### src/rtl/fetch_sequencer.sv
`default_nettype none
// ============================================================================
// Module   : fetch_sequencer
// Brief    : PC owner and fetch/exec sequencer with busywait handshakes.
// Revision : 1.0 - initial release
// ============================================================================
module fetch_sequencer #(
    parameter logic [31:0] RESET_PC  = 32'd0,
    parameter int          CNT_WIDTH = 16
) (
    input  logic                 CLK,
    input  logic                 RESET,
    input  logic                 INSTR_BUSYWAIT,
    input  logic [31:0]          INSTR_RDATA,
    input  logic                 DATA_BUSYWAIT,
    input  logic                 BRANCH_TAKEN,
    input  logic                 JUMP,
    output logic                 INSTR_READ,
    output logic [31:0]          INSTR_ADDR,
    output logic [31:0]          PC,
    output logic [31:0]          INSTRUCTION,
    output logic                 INSTR_VALID,
    output logic [CNT_WIDTH-1:0] RETIRED
);

    typedef enum logic [1:0] {
        ST_IDLE  = 2'd0,
        ST_FETCH = 2'd1,
        ST_EXEC  = 2'd2
    } state_t;

    localparam logic [31:0]          c_pc_step = 32'd4;
    localparam logic [CNT_WIDTH-1:0] c_cnt_one = CNT_WIDTH'(1);

    state_t               r_state;
    logic [31:0]          r_pc;
    logic [31:0]          r_instr;
    logic                 r_valid;
    logic [CNT_WIDTH-1:0] r_retired;

    logic [31:0]          w_seq_pc;
    logic [31:0]          w_disp;
    logic [31:0]          w_target;
    logic [31:0]          w_next_pc;

    // Branch displacement is a signed word offset taken from the latched
    // instruction, so only the held INSTRUCTION feeds the target adder.
    always_comb begin
        w_seq_pc  = r_pc + c_pc_step;
        w_disp    = {{22{r_instr[23]}}, r_instr[23:16], 2'b00};
        w_target  = w_seq_pc + w_disp;
        w_next_pc = (JUMP || BRANCH_TAKEN) ? w_target : w_seq_pc;
    end

    always_ff @(posedge CLK) begin
        if (!RESET) begin
            r_state   <= ST_IDLE;
            r_pc      <= RESET_PC;
            r_instr   <= '0;
            r_valid   <= 1'b0;
            r_retired <= '0;
        end else begin
            case (r_state)
                ST_IDLE: begin
                    r_state <= ST_FETCH;
                end
                ST_FETCH: begin
                    if (!INSTR_BUSYWAIT) begin
                        r_instr <= INSTR_RDATA;
                        r_valid <= 1'b1;
                        r_state <= ST_EXEC;
                    end
                end
                ST_EXEC: begin
                    // A data-memory stall freezes everything, including the
                    // redirect decision, until the stall drops.
                    if (!DATA_BUSYWAIT) begin
                        r_pc      <= w_next_pc;
                        r_retired <= r_retired + c_cnt_one;
                        r_valid   <= 1'b0;
                        r_state   <= ST_FETCH;
                    end
                end
                default: begin
                    r_state <= ST_IDLE;
                end
            endcase
        end
    end

    assign INSTR_READ  = (r_state == ST_FETCH);
    assign INSTR_ADDR  = r_pc;
    assign PC          = r_pc;
    assign INSTRUCTION = r_instr;
    assign INSTR_VALID = r_valid;
    assign RETIRED     = r_retired;

endmodule
`default_nettype wire

### config.mk
export PLATFORM = asap7
export DESIGN_NAME = fetch_sequencer
export DESIGN_NICKNAME = d
export VERILOG_FILES = /design/src/rtl/fetch_sequencer.sv
export SDC_FILE = /design/constraint.sdc
export NUM_CORES = 1
export LEC_CHECK = 0
export ABC_AREA = 0
export BUFFER_PORTS_ARGS = -buffer_cell BUFx2_ASAP7_75t_R
export CORE_ASPECT_RATIO = 1.2
export CORE_MARGIN = 1
export CORE_UTILIZATION = 55
export CORNER = WC
export CTS_BUF_LIST = BUFx4_ASAP7_75t_R BUFx8_ASAP7_75t_R
export CTS_CLUSTER_DIAMETER = 20
export DETAILED_ROUTE_END_ITERATION = 10
export GPL_TIMING_DRIVEN = 0
export MAX_ROUTING_LAYER = M5
export PLACE_DENSITY = 0.81
export SLEW_MARGIN = 20
export SYNTH_ARGS = -nofsm -noshare
export SYNTH_HDL_FRONTEND = slang
export SYNTH_SLANG_ARGS = --single-unit
### constraint.sdc
# times in ps, capacitances in fF
create_clock -name CLK -period 1523 [get_ports CLK]
set_clock_uncertainty 5 [all_clocks]
set_input_delay 76.15 -clock CLK [delete_from_list [all_inputs] [get_ports CLK]]
set_output_delay 76.15 -clock CLK [all_outputs]
set_load 5 [all_outputs]
## Yosys cells after proc, flatten, opt, wreduce, memory -nomap -nowiden

Cells that the tools add are included.

| word-level totals | value |
|---|---|
| output and inout port bits | 114 |
| bits of input ports | 38 |
| bits in registers | 83 |
| word-level logic and storage cells | 28 |

| cells by class | value |
|---|---|
| muxes and demuxes | 7 |
| equality and inequality tests | 4 |
| add/sub/neg operators | 3 |
| bitwise logic cells | 2 |
| reductions and logical operators | 7 |

Operator list:

| operator | number |
|---|---|
| $add 32x3->32 const B | 1 |
| $add 32x32->32 | 1 |
| $mux 32 | 1 |
| $add 16x1->16 const B | 1 |
| $pmux 2 s3 | 1 |
| $reduce_and 2->1 | 3 |
| $mux 2 | 2 |
| $ne 2x2->1 const B | 2 |
| $reduce_and 3->1 | 1 |
| $eq 2x1->1 const B | 1 |
| $eq 2x2->1 const B | 1 |
| $logic_not 2->1 | 1 |
| $mux 1 | 2 |
| $not 1->1 | 2 |
| $pmux 1 s2 | 1 |
| $reduce_bool 2->1 | 1 |
| $logic_or 1x1->1 | 1 |

## Depth between registers and ports, before layout

Gate-level depths: netlist (run 1).

| logic depth | value |
|---|---|
| word-level depth | 3 |
| mapped depth | 15 |
| depth with buffers taken out | 14 |

## Worst setup path after synthesis (run 1)

Ideal clock, no wire load.

| path | value |
|---|---|
| kind | reg2reg |
| start point | reg r_pc[2], in the netlist INSTR_ADDR[2] |
| end point | reg r_pc[25], in the netlist INSTR_ADDR[25] |
| stages on the path, launching flop included | 15 |
| data required time | 1,488.1 ps |
| slack | 631.5 ps |
| clock period less this slack | 891.5 ps |
| setup time | 29.9 ps |
| buffers on the path | 1 |
| data arrival time | 856.6 ps |
| cell sequence | DFFHQNx1 BUFx2 XNOR2x2 FAx1 FAx1 OA211x2 AO32x1 AOI21x1 AOI221x1 OR3x1 OA211x2 OR2x2 AND5x1 OR5x1 NAND3x1 |

| on the way | value |
|---|---|
| longest elaborated chain between the ends | 3 |

Ends and longest elaborated chain:

| element | RTL line | text |
|---|---|---|
| from (decl) | 36 | `logic [31:0] r_pc;` |
| from (signal assigned) | 78 | `r_pc <= w_next_pc;` |
| $add 32x3->32 * | 49 | `w_seq_pc = r_pc + c_pc_step;` |
| $add 32x32->32 | 51 | `w_target = w_seq_pc + w_disp;` |
| $mux 32 * | 52 | `w_next_pc = (JUMP \|\| BRANCH_TAKEN) ? w_target : w_seq_pc;` |

Mark *: on every way between the ends. The rest lies on a longest branch, timed or not.
A chain may end at the register's enable or synchronous reset.

## Final worst setup path (run 1)

Ends and elaborated chain as after synthesis.

==> results.toml, run 1 <==
[timing]
fmax_mhz = 1040
finalHoldViolations = 0
setup-violations-final = 0
relSlewSlack_pct = 50.3
slew_viol_final = 0
rsz0062_at_grt = "no"
tns_ps = 0
period_share_pct = 63.2
tightestPinTransition_ps = 159
min_period_ps = 963

[routing]
wirelength_mm = 2.93
viasPerCell = 7.63
first_pass_iters = 6
m4_length_um = 390
via_count = 9576
postRouteAntennaNets = 0
drt_iter0_drc = 249
wire_per_inst_um = 2.34
wl_m2_um = 987
wl_m3_mm = 1.45
drcViolationCount = 0

[setup_path]
worst-path-max-fanout = 10
crit_path_start = "INSTR_ADDR[2]"
required_ps = 1597
regToRegSetupSlack_ps = 560
worstSetupEndpointType = "register"
arrival_ps = 1036
crit_end = "INSTR_ADDR[25]"
critical_path_class = "reg -> reg"
critPathLaunchType = "register"
r2r_cells = 14
rr_endpoint = "INSTR_ADDR[25]"
r2r_start = "INSTR_ADDR[2]"

[finish]
final_cell_mix = "BUFx2, INVx1, NAND2x1, DFFHQNx1, OA211x2"
multiInputGateArea_um2 = 72.2
design_area_um2 = 129
antennaDiodeCount = 0
fillerInstances = 1140
nNetsFinal = 1176
drive_gt1_share_pct = 50.2
syn_to_final_growth_pct = 14.9
final_cells = 1255
layout_commonest_cell = "BUFx2"
register_area_um2 = 23.6

[flow_run]
drv_cap = 0

[global_routing]
grt_first_pass_wirelength_mm = 4.43
grt_max_degree = 18
grt_pass1_vias = 8630
overflow = 0
grt_use_total_pct = 17.1

[cts]
cts_htree_levels = 3
cts_setup_buffers = 0
clkLatencyLatePin_ps = 100
holdBufCountCts = 0
clk_pin_slew_ps = 48
tritoncts = "built"
cts_buffer_depth = 2
cts_root_buffer = "BUFx4"
numCtsBuffers = 9
clkSinkCount = 81
cts_resized = 0

[pwr]
power_mw = 0.128
power_density_nw_per_um2 = 991
leakagePower_nw = 1900
ir_worst_vdd_v = 0.000468

[yosys]
avgSynthCellArea_um2 = 0.115
syn-instance-count = 976
netlist_area_um2 = 112
async_reset_ff_share_pct = 0
ys_seq_elements = 81
dominantRegCellSynth = "DFFHQNx1"
yosys_warnings = 1
ys_seq_area_share_pct = 21.0
synth.distinct_cells = 47

[floorplan]
rows = 57
ios = 152
core_um2 = 200
start_util_pct = 56.1
fp.dieW_um = 15.0
die_h_um = 17.7
die_area_um2 = 266

[placed_design]
port_buffers = 146
dp_hpwl_mm = 2.27
gp_congestion = 0.692
placed_cells = 1239
place_area_um2 = 126

[run_status]
status = "finished, final reports clean"

[worst_hold_path]
hp-class = "in -> reg"
==> flip-flops by register name (all words and copies together), names as in the netlist <==
signal       cells
INSTRUCTION     32
INSTR_ADDR      30
RETIRED         16
INSTR_VALID      1
r_state          2
==> layer usage <==
layer	part of all wire, %	global-route usage, %
M7	0	-
M6	0	-
M5	3.4	3.30
M4	13	4.71
M3	50	27.8
M2	34	28.1
==> layout make-up <==
| type | count | share of cell area [%] |
|---|---|---|
| Buffer | 155 | 9.43 |
| Clock buffer | 9 | 0.712 |
| Clock inverter | 7 | 1.29 |
| Inverter | 97 | 3.29 |
| Multi-Input combinational cell | 642 | 56.0 |
| Sequential cell | 81 | 18.3 |
| Tap cell | 114 | 2.58 |
| Tie cell | 4 | 0.136 |
| Timing Repair Buffer | 146 | 8.25 |
==> per-stage QoR <==
step / hold slack [ps] / utilization [%] / setup WS [ps]
floorplan: 92.9 / - / 631
global placement: 97.0 / 63.1 / 569
detailed placement: 96.8 / 63.1 / 569
CTS: 19.3 / 64.4 / 563
global route: 15.8 / 64.4 / 535
finish: 21.9 / 64.4 / 560
==> Yosys cell counts (10+ instances only) <==
cell,instances,area [um2]
OA21x2,47,4.80
OR3x1,46,4.02
AO21x1,43,3.76
OA211x2,65,7.58
NOR2x1,28,2.45
OAI21x1,16,1.87
AOI22x1,10,1.46
AND3x1,41,3.59
INVx1,97,4.24
OR5x1,13,1.52
AND4x1,10,1.02
AND2x2,35,3.06
BUFx3,13,1.14
OR4x1,22,2.25
DFFHQNx1,81,23.6
XNOR2x2,49,7.86
BUFx2,134,9.77
NOR3x1,13,2.08
OR2x2,23,2.01
NAND2x1,83,7.26
==> report_power, final <==
group | switching, mW | internal, mW | leakage (nW) | total [mW]
registers | 0.00147 | 0.0521 | 212 | 0.0538
clock network | 0.0223 | 0.0115 | 29.7 | 0.0338
logic | 0.0208 | 0.0178 | 1660 | 0.0403
==> worst max-delay path: stages, from the launching register on <==
cell	delay, ps
DFFHQNx1	89
BUFx2	60
XNOR2x2	71
FAx1	76
FAx1	98
OA211x2	75
AO32x1	50
AOI21x1	33
AOI221x1	68
OR3x1	62
OA211x2	58
OR2x2	44
AND5x1	46
OR5x1	80
NAND3x1	23
==> logic make-up (layout without fill, tap and decap cells) <==
kind of cell | after synthesis | in the layout | share of synthesized area, %
buffers and inverters | 252 | 414 | 14.6
adders and majority gates | 5 | 5 | 0.714
other | 1 | 4 | 0.0389
AOI/OAI and AO/OA | 250 | 250 | 27.5
DFF | 81 | 81 | 21.0
xor gates and xnor gates | 57 | 57 | 8.19
and+or+nand+nor | 330 | 330 | 27.9
==> worst min path at each step <==
stage                     endpoint  slack (ps)      startpoint  cells after the start
floorplan           INSTR_ADDR[31]          93  INSTR_ADDR[31]                      2
global placement       RETIRED[11]          97     RETIRED[11]                      2
detailed placement     RETIRED[11]          97     RETIRED[11]                      2
CTS                     RETIRED[9]          19           RESET                      2
global route            RETIRED[9]          16           RESET                      2
finish                  RETIRED[9]          22           RESET                      2
(Power assumes the default switching activity.)
==> run 2, diff against run 1 <==
ABC_AREA = 1   (was 0)
clock period = 920 ps   (was 1523 ps; I/O delays follow)
==> run 2 against run 1 <==
Setup slack worse by 380 ps. Utilization increased by 1.7 points. Clock power grew 58%. Total power up 58%. Non-clock buffer count down 16. Cell area grew 1.4%. Sequential power increased by 64%. Flip-flop and latch count unchanged. Routed wire length shrank 4.7%. Global-route usage fell by 0.48 points. Combinational power rose by 49%. Largest cell class unchanged. Highest routed layer unchanged.
==> results.toml, run 2 <==
[floorplan]
fp.dieW_um = 14.9
die_h_um = 17.5
start_util_pct = 55.5
die_area_um2 = 260
core_um2 = 198
rows = 57
ios = 152

[pwr]
sw_frac_of_total_pct = 34.8
seq_power_share_pct = 43.9
power_switching_mw = 0.0701
power_density_nw_per_um2 = 1540
ir_worst_vdd_v = 0.000805
p_comb_share_pct = 29.7
leakagePower_nw = 1820
power.internal_mw = 0.130
pwr-share-clk_pct = 26.4

[finish]
final_cells = 1352
drive_gt1_share_pct = 42.2
design_area_um2 = 131
nNetsFinal = 1273
final_cell_mix = "BUFx2, INVx1, NAND2x1, NOR2x1, OA21x2"
largest_register_ffs = 32
syn_to_final_growth_pct = 19.1
antennaDiodeCount = 0
fillerInstances = 1046
postLayoutCoreUtil_pct = 66.1
layout_commonest_cell = "BUFx2"

[yosys]
yosysTopAreaCell = "DFFHQNx1"
netlist_area_um2 = 110
ys_seq_area_share_pct = 21.5
ys_seq_elements = 81
async_reset_ff_share_pct = 0
synth.most_common_cell = "INVx1"
synth_top_area_share_pct = 21.5
synth.distinct_cells = 34
ys_top_cells_by_area = "DFFHQNx1, OA21x2, NAND2x1"
dominantRegCellSynth = "DFFHQNx1"
syn-instance-count = 1007
yosys-top-cells-count = "INVx1, NAND2x1, NOR2x1"
avgSynthCellArea_um2 = 0.109
yosys_warnings = 1

[setup_path]
critical_path_class = "reg -> reg"
required_ps = 992
cp_slowest_cell = "DFFHQNx1"
r2r_cells = 17
worstSetupEndpointType = "register"
cp.depth = 17
crit_family = "simple AND/OR/NAND/NOR gates"
critPathLaunchType = "register"
worst-path-max-fanout = 7
arrival_ps = 808
crit_top_cell = "NOR2x1"
path_cells = "NOR2x1 > NAND2x2 > NOR2x2 > NAND2x2 > NOR2x2 > INVx1 > NAND2x2 > XOR2x2 > NOR2x1 > NAND2x1 > NOR2x1 > INVx1 > NOR2x1 > NOR2x1 > AND2x2 > OAI21x1 > AOI21x1"
crit_path_max_incr_delay_ps = 115
critPathBufInv = 2

[routing]
postRouteAntennaNets = 0
wire_per_inst_um = 2.07
drcViolationCount = 0
wirelength_mm = 2.79
via_count = 9085
viasPerCell = 6.72
first_pass_iters = 4
drt_iter0_drc = 123

[global_routing]
overflow = 0
grt_max_degree = 16
grt_use_total_pct = 16.7
grt_pass1_vias = 8484
grt_first_pass_wirelength_mm = 4.24

[placed_design]
gp_congestion = 0.703
port_buffers = 147
placed_cells = 1271
place_worst_setup_slack_ps = 199
place_area_um2 = 124
dp_hpwl_mm = 2.19

[timing]
tns_ps = 0
period_share_pct = 80.1
tightestPinTransition_ps = 138
fmax_mhz = 1360
rsz0062_at_grt = "no"
slew_viol_final = 0
finalWorstSetupSlack_ps = 183
relSlewSlack_pct = 57.0
min_period_ps = 737
setup-violations-final = 0
finalHoldViolations = 0

[cts]
clkSinkCount = 81
numCtsBuffers = 9
cts_resized = 0
cts_root_buffer = "BUFx4"
clkLatencyLatePin_ps = 99
tritoncts = "built"
cts_buffer_depth = 2
cts_htree_levels = 3
clk_pin_slew_ps = 42

[flow_run]
drv_cap = 0

[worst_hold_path]
hp-class = "in -> reg"
hold_depth = 3

[run_status]
status = "finished, final reports clean"
-- run 2: changes by cell type after synthesis, sizes merged, moves of 53 or more --
cell | before | now
NOR2 | 28 | 121
BUF | 155 | 73
OA211 | 65 | 2
INV | 97 | 159
OA21 | 47 | 105
OAI21 | 16 | 73
NAND2 | 83 | 136
-- run 2: timing repair --
action / 4_1_cts / 5_1_grt
hold buffers: 46 / 19
setup buffers: 0 / 0
endpoints found under the hold margin: 33 / 19
-- run 2: area by class of cell --
| cell class | count | area, um2 | area share, % |
|---|---|---|---|
| Clock buffer | 10 | 1.02 | 0.780 |
| Tie cell | 4 | 0.175 | 0.134 |
| Buffer | 73 | 5.44 | 4.16 |
| Clock inverter | 6 | 1.04 | 0.791 |
| Inverter | 159 | 7.06 | 5.39 |
| Tap cell | 114 | 3.32 | 2.54 |
| Multi-Input combinational cell | 693 | 73.7 | 56.3 |
| Timing Repair Buffer | 212 | 15.5 | 11.8 |
| Sequential cell | 81 | 23.6 | 18.1 |
-- run 2: stage by stage --
step	total power, mW	hold slack (ps)
finish	0.202	4.84
global route	0.206	0.217
CTS	0.199	0.00407
detailed placement	0.148	80.8
global placement	0.147	80.6
floorplan	0.136	58.1
-- run 2: routing by layer --
metal  GRT usage [%]  vias up  wire [um]
M1                 -     3593          -
M2              25.3     4882        915
M3              29.7      530       1510
M4              3.47       80        288
M5              2.88        0         81
M6                 -        0          0
M7                 -        -          0
-- run 2: power by group through the flow --
stage	sequential [mW]	clock, mW	combinational [mW]
floorplan	0.0917	0	0.0441
global placement	0.0920	0	0.0551
detailed placement	0.0920	0	0.0555
CTS	0.0885	0.0526	0.0582
global route	0.0887	0.0553	0.0620
finish	0.0885	0.0533	0.0600
-- run 2: final timing paths --
check	start	endpoint	slack, ps
worst max-delay path	INSTR_ADDR[5]	INSTR_ADDR[28]	183
worst min-delay path	INSTR_RDATA[15]	INSTRUCTION[15]	5
worst max register to register	INSTR_ADDR[5]	INSTR_ADDR[28]	183
worst min register to register	RETIRED[1]	RETIRED[1]	81
-- run 2: worst register-to-register path: stages, from the launching register on --
cell,delay [ps]
DFFHQNx1,115
NOR2x1,49
NAND2x2,56
NOR2x2,54
NAND2x2,55
NOR2x2,37
INVx1,28
NAND2x2,27
XOR2x2,62
NOR2x1,27
NAND2x1,35
NOR2x1,29
INVx1,20
NOR2x1,20
NOR2x1,28
AND2x2,38
OAI21x1,16
AOI21x1,18
-- run 2: logic make-up after synthesis --
logic type | after synthesis | synth area share, %
AND/OR/NAND/NOR | 351 | 31.4
AO/OA/AOI/OAI | 294 | 28.6
buffers and inverters | 232 | 11.4
flip-flops | 81 | 21.5
XOR/XNOR | 45 | 6.58
adder cells (fa/ha/maj) | 3 | 0.491
other | 1 | 0.0398
==> run 3, diff against run 2 <==
clock period = 770 ps   (was 920 ps; I/O delays follow)
==> run 3 against run 2 <==
Sequential power increased by 20%. Non-clock buffer count increased by 1. Largest cell class unchanged. Worst hold slack improved by 5.2 ps. Via count about the same. Fmax decreased by 0.41%.
==> results.toml, run 3 (synthesized netlist as in run 2, its figures left out) <==
[global_routing]
grt_max_degree = 16
grt_pass1_vias = 8648
overflow = 0
grt_first_pass_wirelength_mm = 4.32
grt_use_total_pct = 17.0

[routing]
drt_iter0_drc = 125
viasPerCell = 6.71
drcViolationCount = 0
postRouteAntennaNets = 0
via_count = 9081
wirelength_mm = 2.80
first_pass_iters = 4
wire_per_inst_um = 2.07

[timing]
finalHoldViolations = 0
relSlewSlack_pct = 57.9
tns_ps = 0
hold_slack_ps = 10.1
period_share_pct = 96.1
rsz0062_at_grt = "no"
slew_viol_final = 0
tightestPinTransition_ps = 135
min_period_ps = 740
fmax_mhz = 1350
setup-violations-final = 0

[pwr]
power.internal_mw = 0.155
ir_worst_vdd_v = 0.000954
seq_power_share_pct = 43.9
leakagePower_nw = 1820
pwr-share-clk_pct = 26.5
power_switching_mw = 0.0838
sw_frac_of_total_pct = 34.8
p_comb_share_pct = 29.6
power_density_nw_per_um2 = 1840
power_mw = 0.241

[cts]
numCtsBuffers = 9
cts_htree_levels = 3
cts_root_buffer = "BUFx4"
clkLatencyLatePin_ps = 100
cts_buffer_depth = 2
clkSinkCount = 81
tritoncts = "built"
clk_pin_slew_ps = 47

[setup_path]
critical_path_class = "reg -> reg"
path_cells = "NOR2x1 > NAND2x2 > NOR2x2 > NAND2x2 > NOR2x2 > INVx1 > NAND2x2 > XOR2x2 > NOR2x1 > NAND2x1 > NOR2x1 > INVx1 > NOR2x1 > NOR2x1 > AND2x2 > OAI21x1 > AOI21x1"
crit_top_cell = "NOR2x1"
crit_path_max_incr_delay_ps = 115
rr_endpoint = "INSTR_ADDR[28]"
critPathBufInv = 2
cp_slowest_cell = "DFFHQNx1"
critPathLaunchType = "register"
worst-path-max-fanout = 7
required_ps = 841
arrival_ps = 811
r2r_cells = 17
worstSetupEndpointType = "register"
r2r_start = "INSTR_ADDR[5]"
regToRegSetupSlack_ps = 30
crit_family = "simple AND/OR/NAND/NOR gates"

[finish]
largest_register_ffs = 32
final_cells = 1353
nNetsFinal = 1274
register_area_um2 = 23.6
layout_commonest_cell = "BUFx2"
syn_to_final_growth_pct = 19.2
multiInputGateArea_um2 = 73.7
drive_gt1_share_pct = 42.2
antennaDiodeCount = 0
fillerInstances = 1051
final_cell_mix = "BUFx2, INVx1, NAND2x1, NOR2x1, OA21x2"

[floorplan]
start_util_pct = 55.5
rows = 57
core_um2 = 198
ios = 152
fp.dieW_um = 14.9
die_area_um2 = 260
die_h_um = 17.5

[worst_hold_path]
whs_endpoint = "RETIRED[7]"
hp-start = "RESET"
hp-class = "in -> reg"
hold_depth = 4

[placed_design]
placed_cells = 1271
port_buffers = 147
dp_hpwl_mm = 2.19
gp_congestion = 0.703

[run_status]
status = "finished, final reports clean"

[flow_run]
drv_cap = 0
==> run 3: layout make-up <==
type,instances,area share (%)
clock buffer,10,0.780
clock inverter,6,0.791
timing repair buffer,213,11.9
multi-input combinational,693,56.3
inverter,159,5.39
tap,114,2.54
tie,4,0.134
sequential,81,18.0
buffer,73,4.16
==> run 3: how the worst max path moves through the flow <==
stage | from | cells past startpoint | slack, ps | to
finish | INSTR_ADDR[5] | 17 | 30 | INSTR_ADDR[28]
global route | INSTR_ADDR[5] | 17 | 11 | INSTR_ADDR[28]
CTS | INSTR_ADDR[5] | 17 | 43 | INSTR_ADDR[28]
detailed placement | INSTR_ADDR[5] | 17 | 49 | INSTR_ADDR[28]
global placement | INSTR_ADDR[5] | 17 | 60 | INSTR_ADDR[28]
floorplan | INSTR_ADDR[5] | 17 | 114 | INSTR_ADDR[28]
==> run 3: stage by stage <==
step,worst slack [ps],util (%),cell area (um2)
floorplan,114,-,110
global placement,60.0,62.7,124
detailed placement,49.4,62.7,124
CTS,43.2,66.2,131
global route,10.7,66.2,131
finish,30.2,66.2,131
==> run 3: repair_timing <==
item                      CTS  global route
resized for setup           0             0
hold buffers               66             0
hold endpoints to repair   34             0
setup buffers               0             0
==> run 3: layer usage <==
layer / wire (um) / part of all wire [%] / up-vias / global-route usage, %
M2: 904 / 32 / 4843 / 25.2
M3: 1510 / 54 / 555 / 30.5
M7: 0 / 0 / - / -
M5: 86 / 3.1 / 0 / 2.96
M4: 293 / 10 / 88 / 3.85
M1: - / - / 3595 / -
M6: 0 / 0 / 0 / -
==> run 3: worst reg2reg max path, stage delays in order (launching register included) <==
cell      delay, ps
DFFHQNx1        115
NOR2x1           49
NAND2x2          55
NOR2x2           55
NAND2x2          56
NOR2x2           37
INVx1            28
NAND2x2          27
XOR2x2           63
NOR2x1           28
NAND2x1          35
NOR2x1           29
INVx1            20
NOR2x1           20
NOR2x1           28
AND2x2           38
OAI21x1          16
AOI21x1          18
==> run 3: power by group through the flow <==
| stage | Combinational [mW] | Sequential [mW] | Clock, mW |
|---|---|---|---|
| global route | 0.0738 | 0.106 | 0.0662 |
| detailed placement | 0.0660 | 0.110 | 0 |
| floorplan | 0.0525 | 0.110 | 0 |
| CTS | 0.0706 | 0.106 | 0.0628 |
| finish | 0.0713 | 0.106 | 0.0637 |
| global placement | 0.0656 | 0.110 | 0 |
